$ cat src/rtl/mv_top_ctrl.sv
// -----------------------------------------------------------------------------
// mv_top_ctrl
//
// Controller and client for the single-port top-MV line RAM. The RAM holds one
// macroblock row of 16-bit packed motion vectors, four entries per macroblock.
// For each macroblock this block reads the four MVs stored above the current
// MB (its top neighbours). It then overwrites the same four entries with the
// current MB's bottom-row MVs, so the next MB row finds them there. Because the
// RAM has a single port, the read and the write are done one after the other.
//
// Ports
//   clk, rst_n    system clock, asynchronous active-low reset
//   start_i       one-cycle request pulse, only looked at while idle
//   mb_x_i        MB column, sampled with start_i
//   mb_y_i        MB row, sampled with start_i
//   bot_mv_i      bottom-row MVs of the current MB, block 0 in the low bits
//   busy_o        high from the cycle after acceptance through the done cycle
//   done_o        one-cycle completion pulse
//   top_avail_o   top_mv_o holds real neighbour MVs (not top row / invalid)
//   top_mv_o      top neighbour MVs, same packing as bot_mv_i
//   ram_ce_o      RAM chip enable
//   ram_we_o      RAM write enable
//   ram_addr_o    RAM address (4*mb_x + block)
//   ram_data_o    RAM write data
//   ram_data_i    RAM read data, valid one cycle after a read access
// -----------------------------------------------------------------------------
module mv_top_ctrl #(
   parameter int MV_W       = 16,
   parameter int ADDR_W     = 9,
   parameter int MB_XW      = 7,
   parameter int MB_YW      = 7,
   parameter int MB_X_TOTAL = 120
) (
   input  logic              clk,
   input  logic              rst_n,
   input  logic              start_i,
   input  logic [MB_XW-1:0]  mb_x_i,
   input  logic [MB_YW-1:0]  mb_y_i,
   input  logic [4*MV_W-1:0] bot_mv_i,
   output logic              busy_o,
   output logic              done_o,
   output logic              top_avail_o,
   output logic [4*MV_W-1:0] top_mv_o,
   output logic              ram_ce_o,
   output logic              ram_we_o,
   output logic [ADDR_W-1:0] ram_addr_o,
   output logic [MV_W-1:0]   ram_data_o,
   input  logic [MV_W-1:0]   ram_data_i
);

   typedef enum logic [2:0] {
      IDLE,
      RD,
      RWAIT,
      WR,
      DONE
   } state_t;

   state_t              state;
   state_t              state_n;
   logic [1:0]          beat;
   logic [1:0]          beat_n;
   logic [1:0]          beat_inc;

   logic [ADDR_W-1:0]   base;
   logic [4*MV_W-1:0]   bot;
   logic                with_top;
   logic                rd_pend;
   logic [1:0]          rd_idx;

   logic                accept;
   logic                out_of_range;
   logic [ADDR_W-1:0]   start_base;

   logic                busy_n;
   logic                done_n;
   logic                avail_n;
   logic                ce_n;
   logic                we_n;
   logic [ADDR_W-1:0]   addr_n;
   logic [MV_W-1:0]     wdata_n;

   assign accept       = (state == IDLE) && start_i;
   assign out_of_range = (mb_x_i >= MB_XW'(MB_X_TOTAL));
   assign start_base   = ADDR_W'({mb_x_i, 2'b00});
   assign beat_inc     = beat + 2'd1;

   // Next-state and next-output logic. Every output is registered, so this
   // block works out what each output should show during the following cycle.
   // The first RAM access is issued straight from the request inputs, which
   // puts the first beat on the port in the cycle right after acceptance.
   // Top-row MBs skip the read phase. Out-of-range columns go straight to DONE
   // without touching the RAM.
   always_comb begin
      state_n = state;
      beat_n  = beat;
      busy_n  = busy_o;
      done_n  = 1'b0;
      avail_n = top_avail_o;
      ce_n    = 1'b0;
      we_n    = 1'b0;
      addr_n  = ram_addr_o;
      wdata_n = ram_data_o;

      case (state)
         IDLE: begin
            if (start_i) begin
               busy_n  = 1'b1;
               avail_n = 1'b0;
               beat_n  = 2'd0;
               if (out_of_range) begin
                  state_n = DONE;
                  done_n  = 1'b1;
               end else if (mb_y_i == '0) begin
                  state_n = WR;
                  ce_n    = 1'b1;
                  we_n    = 1'b1;
                  addr_n  = start_base;
                  wdata_n = bot_mv_i[MV_W-1:0];
               end else begin
                  state_n = RD;
                  ce_n    = 1'b1;
                  addr_n  = start_base;
               end
            end
         end

         RD: begin
            if (beat == 2'd3) begin
               state_n = RWAIT;
            end else begin
               beat_n = beat_inc;
               ce_n   = 1'b1;
               addr_n = base + ADDR_W'(beat_inc);
            end
         end

         RWAIT: begin
            state_n = WR;
            beat_n  = 2'd0;
            ce_n    = 1'b1;
            we_n    = 1'b1;
            addr_n  = base;
            wdata_n = bot[MV_W-1:0];
         end

         WR: begin
            if (beat == 2'd3) begin
               state_n = DONE;
               done_n  = 1'b1;
               avail_n = with_top;
            end else begin
               beat_n  = beat_inc;
               ce_n    = 1'b1;
               we_n    = 1'b1;
               addr_n  = base + ADDR_W'(beat_inc);
               wdata_n = bot[beat_inc*MV_W +: MV_W];
            end
         end

         DONE: begin
            state_n = IDLE;
            busy_n  = 1'b0;
         end

         default: begin
            state_n = IDLE;
         end
      endcase
   end

   // State register and registered outputs. Reset drops everything to zero
   // at once, which also abandons any RAM access in flight.
   always_ff @(posedge clk or negedge rst_n) begin
      if (!rst_n) begin
         state       <= IDLE;
         beat        <= 2'd0;
         busy_o      <= 1'b0;
         done_o      <= 1'b0;
         top_avail_o <= 1'b0;
         ram_ce_o    <= 1'b0;
         ram_we_o    <= 1'b0;
         ram_addr_o  <= '0;
         ram_data_o  <= '0;
      end else begin
         state       <= state_n;
         beat        <= beat_n;
         busy_o      <= busy_n;
         done_o      <= done_n;
         top_avail_o <= avail_n;
         ram_ce_o    <= ce_n;
         ram_we_o    <= we_n;
         ram_addr_o  <= addr_n;
         ram_data_o  <= wdata_n;
      end
   end

   // Request latching and read-data capture. A read on the port this cycle
   // returns its data next cycle, so the read flag and the block index are
   // delayed by one cycle. That delayed copy steers the returning word into
   // its slot of top_mv_o. The block index equals the low address bits
   // because each MB's entries start on a multiple of four. Acceptance clears
   // top_mv_o, so top-row and out-of-range requests report zeros.
   always_ff @(posedge clk or negedge rst_n) begin
      if (!rst_n) begin
         base     <= '0;
         bot      <= '0;
         with_top <= 1'b0;
         rd_pend  <= 1'b0;
         rd_idx   <= 2'd0;
         top_mv_o <= '0;
      end else begin
         rd_pend <= ram_ce_o & ~ram_we_o;
         rd_idx  <= ram_addr_o[1:0];
         if (accept) begin
            base     <= start_base;
            bot      <= bot_mv_i;
            with_top <= !out_of_range && (mb_y_i != '0);
            top_mv_o <= '0;
         end else if (rd_pend) begin
            top_mv_o[rd_idx*MV_W +: MV_W] <= ram_data_i;
         end
      end
   end

endmodule

$ cat config.mk
export PLATFORM = asap7
export DESIGN_NAME = mv_top_ctrl
export DESIGN_NICKNAME = d
export VERILOG_FILES = /design/src/rtl/mv_top_ctrl.sv
export SDC_FILE = /design/constraint.sdc
export NUM_CORES = 1
export LEC_CHECK = 0
export BUFFER_PORTS_ARGS = -buffer_cell BUFx3_ASAP7_75t_R
export CAP_MARGIN = 20
export CORE_ASPECT_RATIO = 0.5
export CORE_MARGIN = 0.5
export CORE_UTILIZATION = 30
export CORNER = WC
export CTS_BUF_LIST = BUFx4_ASAP7_75t_R BUFx8_ASAP7_75t_R
export CTS_CLUSTER_DIAMETER = 10
export CTS_CLUSTER_SIZE = 30
export DETAILED_ROUTE_END_ITERATION = 6
export SLEW_MARGIN = 0
export SYNTH_ARGS = -nofsm -noshare
export SYNTH_HDL_FRONTEND = slang
export SYNTH_SLANG_ARGS = --single-unit
$ cat constraint.sdc
# times in ps, capacitances in fF
create_clock -name clk -period 966 [get_ports clk]
set_clock_uncertainty 10 [all_clocks]
set_input_delay 48.3 -clock clk [delete_from_list [all_inputs] [get_ports clk]]
set_output_delay 48.3 -clock clk [all_outputs]
set_load 10 [all_outputs]
==> metrics.txt, run 1 <==
clk buf depth 2; grt ovf 0; vias in the first global route 9139; Detail Placement HPWL 2000 um; Ys Warns 1; share of post-route cells with drive strength above 1 0.378; H-tree levels 4; Synth top cells by count DFFASRHQNx1, INVx1, BUFx2, NAND2x1, AO21x1; fin cells 1438; xor and xnor area share after synthesis 0.00246; Fill cells 2071; CTS Sinks approximately 170; most used flip-flop cell after synthesis DFFASRHQNx1; CTS tree done; number of DRC markers in iteration 0 234; critical path required time 1045 ps; Startpoint Class flop; Core Area between 400 and 500 um^2; status completed; Max Cap Viol 0; Final Hold Fails 0; fin crit share 0.728; top cell type's share of synthesized area 0.506; dpl ws approximately 280 ps; clock latency on the worst-skew pair 96 ps; Cell Rows 54; Root Driver BUFx8; via count 9502; starting density of the core 0.304; overall routed net length 2930 um; DR WL/cell around 2 um; Synth Area per Inst about 0.15 um^2; Slew Limit Fails 0; placed insts 1277; top cells by area, synth DFFASRHQNx1, NAND2x1, BUFx2; Inserted Diodes 0; RSZ-0062 raised after global routing false; post-synth top area cell DFFASRHQNx1; RD Place Congestion about 0.54; drc violations 0; Seq/Total Area, Yosys 0.506; area delta synth->final 26.9%; DRT Pass-1 Iters 3; Yosys cell types 31; ANT nets after route 0; critical-path maximum fanout 63; crit end category flop; post-synthesis adder-cell area fraction 0; # setup viols final 0; critical path class flop to flop; Ports 191; die area 479 um^2; Nets around 1400; Chip Width 30.5 um; post-synthesis compound-gate area fraction 0.208; final worst slack around 260 ps; HP Class input pin to async pin; largest family of logic cells by synthesized area compound AO/OA/AOI/OAI gates; Post-Syn Instances 891; achievable frequency 1420 MHz; Clock Pin Slew Worst Setup and Hold Paths 32 ps; total negative slack 0 ps; post-synthesis simple-gate area fraction 0.165; Hold WS ~11 ps; asr flop ratio synth 1.00; P per Cell Area 6710 mW/mm^2; PortBufs 190; Slew headroom 0.179; wire length of the first global-routing pass between 4000 and 5000 um; Mapped Area 130 um^2; Worst Tran Pin Value 263 ps; most common cell in the netlist DFFASRHQNx1; largest net degree at the start of global routing 77; Die Ht approximately 16 um; Num CTS Buffers 17; Pleak around 1400 nW; Period minus WS final 703 ps; WP data arrival 782 ps; VDD IR max ~2200 uV; vias per cell about 6.6; All-Layer GR Usage 0.0755; Seq cells post-synth 174
cells by family (layout without fill, tap and decap cells):
logic type      after synthesis  in the layout
buf+inv                     259            497
simple gates                231            231
compound gates              224            224
flops                       174            174
xor+xnor                      2              2
other cells                   1            174
what timing repair did:
action / CTS / global route
setup buffers: 0 / 0
hold endpoints to repair: 211 / 0
hold buffers: 129 / 0
registers in the layout, summed over array words and instances (netlist names), 2 cells and up:
| signal | count |
|---|---|
| beat | 2 |
| rd_idx | 2 |
| ram_data_o | 16 |
| state | 3 |
| base | 7 |
| top_mv_o | 64 |
| ram_addr_o | 9 |
| bot | 64 |
critical path, cell delays in order (launching register included):
cell and delay (ps):
DFFASRHQNx1 145, AND3x4 123, AND2x4 142, BUFx2 160, NOR2x1 47, AO21x1 42
where the power goes:
| part | internal (mW) | switching (mW) | total, mW |
|---|---|---|---|
| Clock | 0.0559 | 0.0694 | 0.125 |
| Sequential | 0.293 | 0.0535 | 0.346 |
| Combinational | 0.258 | 0.377 | 0.637 |
| Total | 0.607 | 0.500 | 1.11 |
layout make-up:
cell class                      instances  area, um^2  share of cell area
Clock buffer                           18        3.08              0.0186
Clock inverter                         14        2.74              0.0166
Inverter                              135        5.92              0.0358
Multi-Input combinational cell        457        48.9               0.296
Sequential cell                       174        66.0               0.399
Tap cell                              136        3.97              0.0240
Tie cell                              174        7.61              0.0461
Timing Repair Buffer                  330        27.1               0.164
placed cells by master, fill, tap and decap left out:
cell type	synthesis	routed
BUFx3	6	189
DFFASRHQNx1	174	174
TIEHIx1	1	174
BUFx2	113	137
INVx1	134	134
NAND2x1	100	100
AO21x1	90	90
OA211x2	67	67
NOR2x1	48	48
AND3x1	34	34
BUFx8	0	19
AND4x1	16	16
AO22x1	16	16
AO211x2	16	16
OA31x2	16	16
OA21x2	10	10
AND2x2	9	9
OR4x1	8	8
OR3x1	8	8
OAI21x1	5	5
INVx4	0	4
NOR3x2	3	3
AOI21x1	3	3
CKINVDCx6p67	0	3
INVx2	1	2
XNOR2x2	2	2
CKINVDCx5p33	0	2
BUFx5	0	2
AND4x2	1	1
AND3x4	1	1
NOR2x2	1	1
AND2x4	1	1
OR2x2	1	1
OA22x2	1	1
BUFx4	0	1
INVx8	0	1
CKINVDCx8	0	1
INVx5	0	1
INVx3	0	1
per-layer routing:
metal / up-vias / GRT usage / part of all wire / wire length [um]
M6: 0 / 0 / 0 / 0
M2: 5355 / 0.162 / 0.37 / 1080
M7: - / 0 / 0 / 0
M3: 486 / 0.164 / 0.53 / 1550
M1: 3479 / - / - / -
M4: 182 / 0.0203 / 0.063 / 184
M5: 0 / 0.0201 / 0.039 / 113
worst paths after layout:
check / from / to / slack, ps / cells past startpoint
setup / recovery: state[0] / bot[24] / 263 / 5
hold / removal: rst_n / ram_addr_o[2] / 11 / 3
hold reg to reg: ram_addr_o[0] / ram_addr_o[0] / 76 / 1
min in group clk: bot_mv_i[11] / bot[11] / 14 / 4
max in group asynchronous: rst_n / top_mv_o[40] / 838 / 3
setup reg to reg: state[0] / bot[24] / 263 / 5
per-stage QoR:
stage | cell area, um^2 | power, mW | utilization
after floorplan | 138 | 0.911 | -
after global placement | 150 | 0.973 | 0.350
after detailed placement | 150 | 0.979 | 0.350
after CTS | 165 | 1.11 | 0.386
after global routing | 165 | 1.14 | 0.386
final | 165 | 1.11 | 0.386
Power figures use the tool's default switching activity.
==> run 2: changes to the inputs <==
--- a/config.mk
+++ b/config.mk
@@ -5,6 +5,7 @@
 export SDC_FILE = /design/constraint.sdc
 export NUM_CORES = 1
 export LEC_CHECK = 0
+export ABC_AREA = 1
 export BUFFER_PORTS_ARGS = -buffer_cell BUFx3_ASAP7_75t_R
 export CAP_MARGIN = 20
 export CORE_ASPECT_RATIO = 0.5
==> constraint.sdc (replaced) <==
# times in ps, capacitances in fF
create_clock -name clk -period 670 [get_ports clk]
set_clock_uncertainty 10 [all_clocks]
set_input_delay 33.5 -clock clk [delete_from_list [all_inputs] [get_ports clk]]
set_output_delay 33.5 -clock clk [all_outputs]
set_load 10 [all_outputs]
==> metrics.txt, run 2 <==
critical path class flop to flop (unchanged); most frequent cells in the layout BUFx3, DFFASRHQNx1, TIEHIx1 (unchanged); Chip Width 30.4 um (was 30.5 um); Slew headroom 0.130 (was 0.179); Seq cells post-synth 174 (unchanged); most used flip-flop cell after synthesis DFFASRHQNx1 (unchanged); All-Layer GR Usage 0.0805 (was 0.0755); dpl ws 122 ps (was 278 ps); PortBufs 190 (unchanged); grt ovf 0 (unchanged); ANT nets after route 0 (unchanged); Seq/Total Area, Yosys 0.508 (was 0.506); Design Power 1.52 mW (was 1.11 mW); DRT Pass-1 Iters 5 (was 3); Slew Limit Fails 0 (unchanged); top cells by area, synth DFFASRHQNx1, NAND2x1, OAI22x1 (was DFFASRHQNx1, NAND2x1, BUFx2); reg-to-reg slack, setup 118 ps (was 263 ps); Max Cap Viol 0 (unchanged); critical path required time 723 ps (was 1045 ps); Die Ht 15.7 um (about the same); # setup viols final 0 (unchanged); fin crit share 0.824 (was 0.728); Nets 1502 (was 1386); HP Class input pin to async pin (unchanged); crit end category flop (unchanged); Core Area 428 um^2 (unchanged); Num CTS Buffers 17 (unchanged); Cell Rows 54 (unchanged); total negative slack 0 ps (unchanged); Root Driver BUFx8 (unchanged); number of DRC markers in iteration 0 227 (was 234); design area 171 um^2 (was 165 um^2); clk buf depth 2 (unchanged); Inserted Diodes 0 (unchanged); Final Hold Fails 2 (was 0); die area 478 um^2 (was 479 um^2); VDD IR max 2860 uV (was 2150 uV); Ports 191 (unchanged); vias per cell 6.34 (was 6.61); post-synth top area cell DFFASRHQNx1 (unchanged); area delta synth->final 31.9% (was 26.9%); placed insts 1371 (was 1277); Mapped Area 130 um^2 (about the same); fin cells 1554 (was 1438); Period minus WS final 552 ps (was 703 ps); CTS Sinks 174 (unchanged); RSZ-0062 raised after global routing false (unchanged); Pleak 1620 nW (was 1450 nW); failing checks hold timing; crit path launch state[1] (was state[0]); critical-path maximum fanout 54 (was 63); Post-DP Area 156 um^2 (was 150 um^2); largest registers bot (64), top_mv_o (64), ram_data_o (16) (unchanged); via count 9850 (was 9502); H-tree levels 4 (unchanged); Post-CTS Setup Bufs 0 (unchanged); P per Cell Area 8860 mW/mm^2 (was 6710 mW/mm^2); Synth top cells by count DFFASRHQNx1, INVx1, NAND2x1, AO21x1, AND3x1 (was DFFASRHQNx1, INVx1, BUFx2, NAND2x1, AO21x1); Worst Tran Pin Value 278 ps (was 263 ps); vias in the first global route 9445 (was 9139); Yosys cell types 25 (was 31); FF-to-FF End bot[8] (was bot[24]); most common cell in the netlist DFFASRHQNx1 (unchanged); Fill cells 2120 (was 2071); Post-Syn Instances 902 (was 891); RR Startpoint state[1] (was state[0]); Clock Pin Slew Worst Setup and Hold Paths 29 ps (was 32 ps); CP endpoint bot[8] (was bot[24]); Synth Area per Inst 0.144 um^2 (was 0.146 um^2); Ys Warns 1 (unchanged); drc violations 0 (unchanged); Hold WS -3.38 ps (was 10.7 ps); Startpoint Class flop (unchanged); DR WL/cell 2.00 um (was 2.04 um); Detail Placement HPWL 2180 um (was 2000 um); top cell type's share of synthesized area 0.508 (was 0.506); asr flop ratio synth 1.00 (unchanged); largest net degree at the start of global routing 96 (was 77); RD Place Congestion 0.554 (was 0.543); overall routed net length 3110 um (was 2930 um); achievable frequency 1810 MHz (was 1420 MHz); R2R cell count 6 (was 5); wire length of the first global-routing pass 4860 um (was 4610 um); starting density of the core 0.303 (was 0.304); CTS tree done (unchanged); most common cell after layout, fill and taps aside BUFx3 (unchanged); final worst slack 118 ps (was 263 ps); status finished, violations left (was completed); Core Util, Final 0.400 (was 0.386); share of post-route cells with drive strength above 1 0.312 (was 0.378); WP data arrival 605 ps (was 782 ps); clock latency on the worst-skew pair 95 ps (was 96 ps)
[run 2: cell types whose count changed after synthesis, moves of 12 or more]
| cell | before | now |
|---|---|---|
| OAI21x1 | 5 | 23 |
| OA211x2 | 67 | 0 |
| NAND3x1 | 0 | 17 |
| AO211x2 | 16 | 0 |
| AND4x1 | 16 | 0 |
| OAI22x1 | 0 | 64 |
| AND3x1 | 34 | 65 |
| AO22x1 | 16 | 0 |
| INVx1 | 134 | 170 |
| NAND2x2 | 0 | 20 |
| BUFx2 | 113 | 41 |
| AOI21x1 | 3 | 31 |
| OA31x2 | 16 | 0 |
| NOR2x1 | 48 | 60 |
[run 2: repair_timing]
action / CTS / global route
endpoints found under the hold margin: 237 / 7
endpoints found under the setup margin: 0 / 0
hold buffers: 144 / 7
[run 2: worst min-delay path by stage]
| stage | startpoint | end | cells after the start |
|---|---|---|---|
| CTS | bot_mv_i[1] | bot[1] | 4 |
| detailed placement | mb_x_i[1] | base[3] | 2 |
| finish | rst_n | bot[37] | 3 |
| global route | bot_mv_i[14] | bot[14] | 4 |
| global placement | mb_x_i[2] | base[4] | 2 |
| floorplan | rst_n | base[2] | 0 |
[run 2: logic make-up (layout without fill, tap and decap cells)]
group                  count (synthesis)  in the layout  share of synthesized area
other                                  1            174                   0.000337
AOI/OAI and AO/OA                    201            201                      0.177
buffers and inverters                226            569                     0.0928
DFF                                  174            174                      0.508
and+or+nand+nor                      300            300                      0.222
[run 2: area by class of cell]
| class | count | area (um^2) | area share |
|---|---|---|---|
| Clock buffer | 19 | 3.32 | 0.0194 |
| Tap cell | 136 | 3.97 | 0.0231 |
| Timing Repair Buffer | 364 | 29.7 | 0.173 |
| Multi-Input combinational cell | 501 | 51.9 | 0.303 |
| Inverter | 173 | 7.64 | 0.0446 |
| Tie cell | 174 | 7.61 | 0.0444 |
| Sequential cell | 174 | 66.0 | 0.385 |
| Clock inverter | 13 | 1.28 | 0.00749 |
[run 2: worst max-delay path, cell delays in order (launching register included)]
cell and delay [ps]:
DFFASRHQNx1 130, NAND2x2 47, NOR2x2 24, AND2x4 52, INVx4 59, BUFx3 121
AO21x1 56
[run 2: metal layers]
metal / track usage / wire length, um / vias up
M7: 0 / 0 / -
M6: 0 / 0 / 0
M5: 0.0186 / 122 / 0
M4: 0.0232 / 228 / 175
M3: 0.172 / 1590 / 534
M2: 0.177 / 1170 / 5463
M1: - / - / 3678
[run 2: power breakdown]
| group | total, mW | leakage (nW) | internal (mW) | switching [mW] |
|---|---|---|---|---|
| clock | 0.174 | 79.4 | 0.0821 | 0.0921 |
| combinational | 0.893 | 1150 | 0.287 | 0.604 |
| sequential | 0.451 | 390 | 0.392 | 0.0589 |
==> run 3: changes to the inputs <==
--- a/config.mk
+++ b/config.mk
@@ -5,7 +5,7 @@
 export SDC_FILE = /design/constraint.sdc
 export NUM_CORES = 1
 export LEC_CHECK = 0
-export ABC_AREA = 1
+export ABC_AREA = 0
 export BUFFER_PORTS_ARGS = -buffer_cell BUFx3_ASAP7_75t_R
 export CAP_MARGIN = 20
 export CORE_ASPECT_RATIO = 0.5
==> constraint.sdc (replaced) <==
# times in ps, capacitances in fF
create_clock -name clk -period 450 [get_ports clk]
set_clock_uncertainty 10 [all_clocks]
set_input_delay 22.5 -clock clk [delete_from_list [all_inputs] [get_ports clk]]
set_output_delay 22.5 -clock clk [all_outputs]
set_load 10 [all_outputs]
==> metrics.txt, run 3 (synthesized netlist as in run 1, its figures left out) <==
status completed (was finished, violations left); DRT Pass-1 Iters 4 (was 5); All-Layer GR Usage 0.0810 (was 0.0805); Nets 1514 (was 1502); ANT nets after route 0 (unchanged); area delta synth->final 34.8% (was 31.9%); P per Cell Area 14100 mW/mm^2 (was 8860 mW/mm^2); RSZ-0062 raised after global routing false (unchanged); Root Driver BUFx8 (unchanged); HP Class input pin to async pin (unchanged); Final Hold Fails 0 (was 2); Pleak 1640 nW (was 1620 nW); Slew headroom 0.267 (was 0.130); Critical-path top delay cell DFFASRHQNx1 (unchanged); clock latency on the worst-skew pair 95 ps (about the same); clk buf depth 2 (unchanged); Clock Pin Slew Worst Setup and Hold Paths 30 ps (was 29 ps); Period minus WS final 437 ps (was 552 ps); critical-path maximum fanout 16 (was 54); DR WL/cell 2.02 um (was 2.00 um); Core Area 428 um^2 (unchanged); Post-CTS Setup Bufs 0 (unchanged); largest net degree at the start of global routing 73 (was 96); Detail Placement HPWL 2220 um (was 2180 um); Hold WS 5.31 ps (was -3.38 ps); largest registers bot (64), top_mv_o (64), ram_data_o (16) (unchanged); drc violations 0 (unchanged); area of the multi-input gates 48.9 um^2 (was 51.9 um^2); RR Startpoint state[1] (unchanged); total negative slack 0 ps (unchanged); Ports 191 (unchanged); PortBufs 190 (unchanged); via count 10100 (was 9850); Fill cells 2048 (was 2120); Worst Tran Pin Value 234 ps (was 278 ps); WP buf/inv 2 (unchanged); reg-to-reg slack, setup 13 ps (was 118 ps); number of DRC markers in iteration 0 262 (was 227); wl on M2 1190 um (was 1170 um); share of post-route cells with drive strength above 1 0.434 (was 0.312); Chip Width 30.5 um (was 30.4 um); Slew Limit Fails 0 (unchanged); dpl ws 23.3 ps (was 122 ps); fin crit share 0.972 (was 0.824); grt ovf 0 (unchanged); overall routed net length 3170 um (was 3110 um); CP peak stage delay 93 ps (was 130 ps); M4 wire length 237 um (was 228 um); Post-CTS Hold Buffers 229 (was 144); final worst slack 12.6 ps (was 118 ps); achievable frequency 2290 MHz (was 1810 MHz); Startpoint Class flop (unchanged); CTS Sinks 174 (unchanged); FF-to-FF End ram_data_o[8] (was bot[8]); vias per cell 6.47 (was 6.34); die area 479 um^2 (was 478 um^2); Num CTS Buffers 17 (unchanged); worst-path cell chain BUFx2, INVx1, NAND2x1, AO22x1, OA31x2 (was NAND2x2, NOR2x2, AND2x4, INVx4, BUFx3, AO21x1); critical path required time 503 ps (was 723 ps); crit end category flop (unchanged); VDD IR max 4220 uV (was 2860 uV); H-tree levels 4 (unchanged); Die Ht 15.7 um (about the same); wire length of the first global-routing pass 4930 um (was 4860 um); most common cell after layout, fill and taps aside BUFx2 (was BUFx3); R2R cell count 5 (was 6); vias in the first global route 9798 (was 9445); most frequent cells in the layout BUFx2, BUFx3, DFFASRHQNx1, TIEHIx1, INVx1 (was BUFx3, DFFASRHQNx1, TIEHIx1); WP data arrival 490 ps (was 605 ps); Top Family by Delay on Critical Path compound AO/OA/AOI/OAI gates (was buffers and inverters); Max Cap Viol 0 (unchanged); Cell Rows 54 (unchanged); starting density of the core 0.304 (was 0.303); CTS tree done (unchanged); # setup viols final 0 (unchanged); RD Place Congestion 0.591 (was 0.554); FF+latch area 66.0 um^2 (unchanged); critical path class flop to flop (unchanged); Design Power 2.48 mW (was 1.52 mW); Inserted Diodes 0 (unchanged); WL M3 1610 um (was 1590 um)
-- run 3: changes by cell type in the layout (fill, tap and decap cells not counted), sizes merged, moves of 30 or more --
cell	previous run	this run
AND3	65	35
OAI22	64	0
INV	185	143
OA211	0	67
BUF	383	476
-- run 3: worst max-delay path by stage --
stage,depth (start not counted),to,startpoint,slack (ps)
finish,5,ram_data_o[8],state[1],13
global route,4,ram_addr_o[5],beat[0],2
CTS,4,ram_addr_o[7],beat[0],19
detailed placement,4,ram_addr_o[6],beat[0],23
global placement,4,ram_addr_o[7],beat[0],32
floorplan,6,ram_data_o[0],state[2],42
-- run 3: through the flow --
stage	instance area [um^2]	utilization	cells
2_1_floorplan	138	-	1064
3_3_place_gp	153	0.357	1305
3_5_place_dp	153	0.357	1305
4_1_cts	176	0.410	1566
5_1_grt	176	0.410	1566
6_report	176	0.410	1566
-- run 3: power by group --
group | total (mW) | internal (mW) | switching, mW
logic | 1.45 | 0.620 | 0.833
clock network | 0.272 | 0.123 | 0.149
registers | 0.750 | 0.628 | 0.121
-- run 3: layout make-up --
class	count	area share
inverter	135	0.0337
tie	174	0.0433
sequential	174	0.376
timing repair buffer	458	0.213
clock inverter	14	0.0159
tap	136	0.0226
multi-input combinational	457	0.278
clock buffer	18	0.0179
-- run 3: layer usage --
metal  vias up  share of wire  GRT usage
M1        3735              -          -
M2        5579           0.38      0.181
M3         626           0.51      0.170
M4         199          0.075     0.0211
M5           0          0.041     0.0219
M6           0              0          0
M7           -              0          0
-- run 3: tightest hold or removal path, stage by stage --
cell and delay (ps):
BUFx2 19, BUFx2 24, BUFx8 35, BUFx2 55
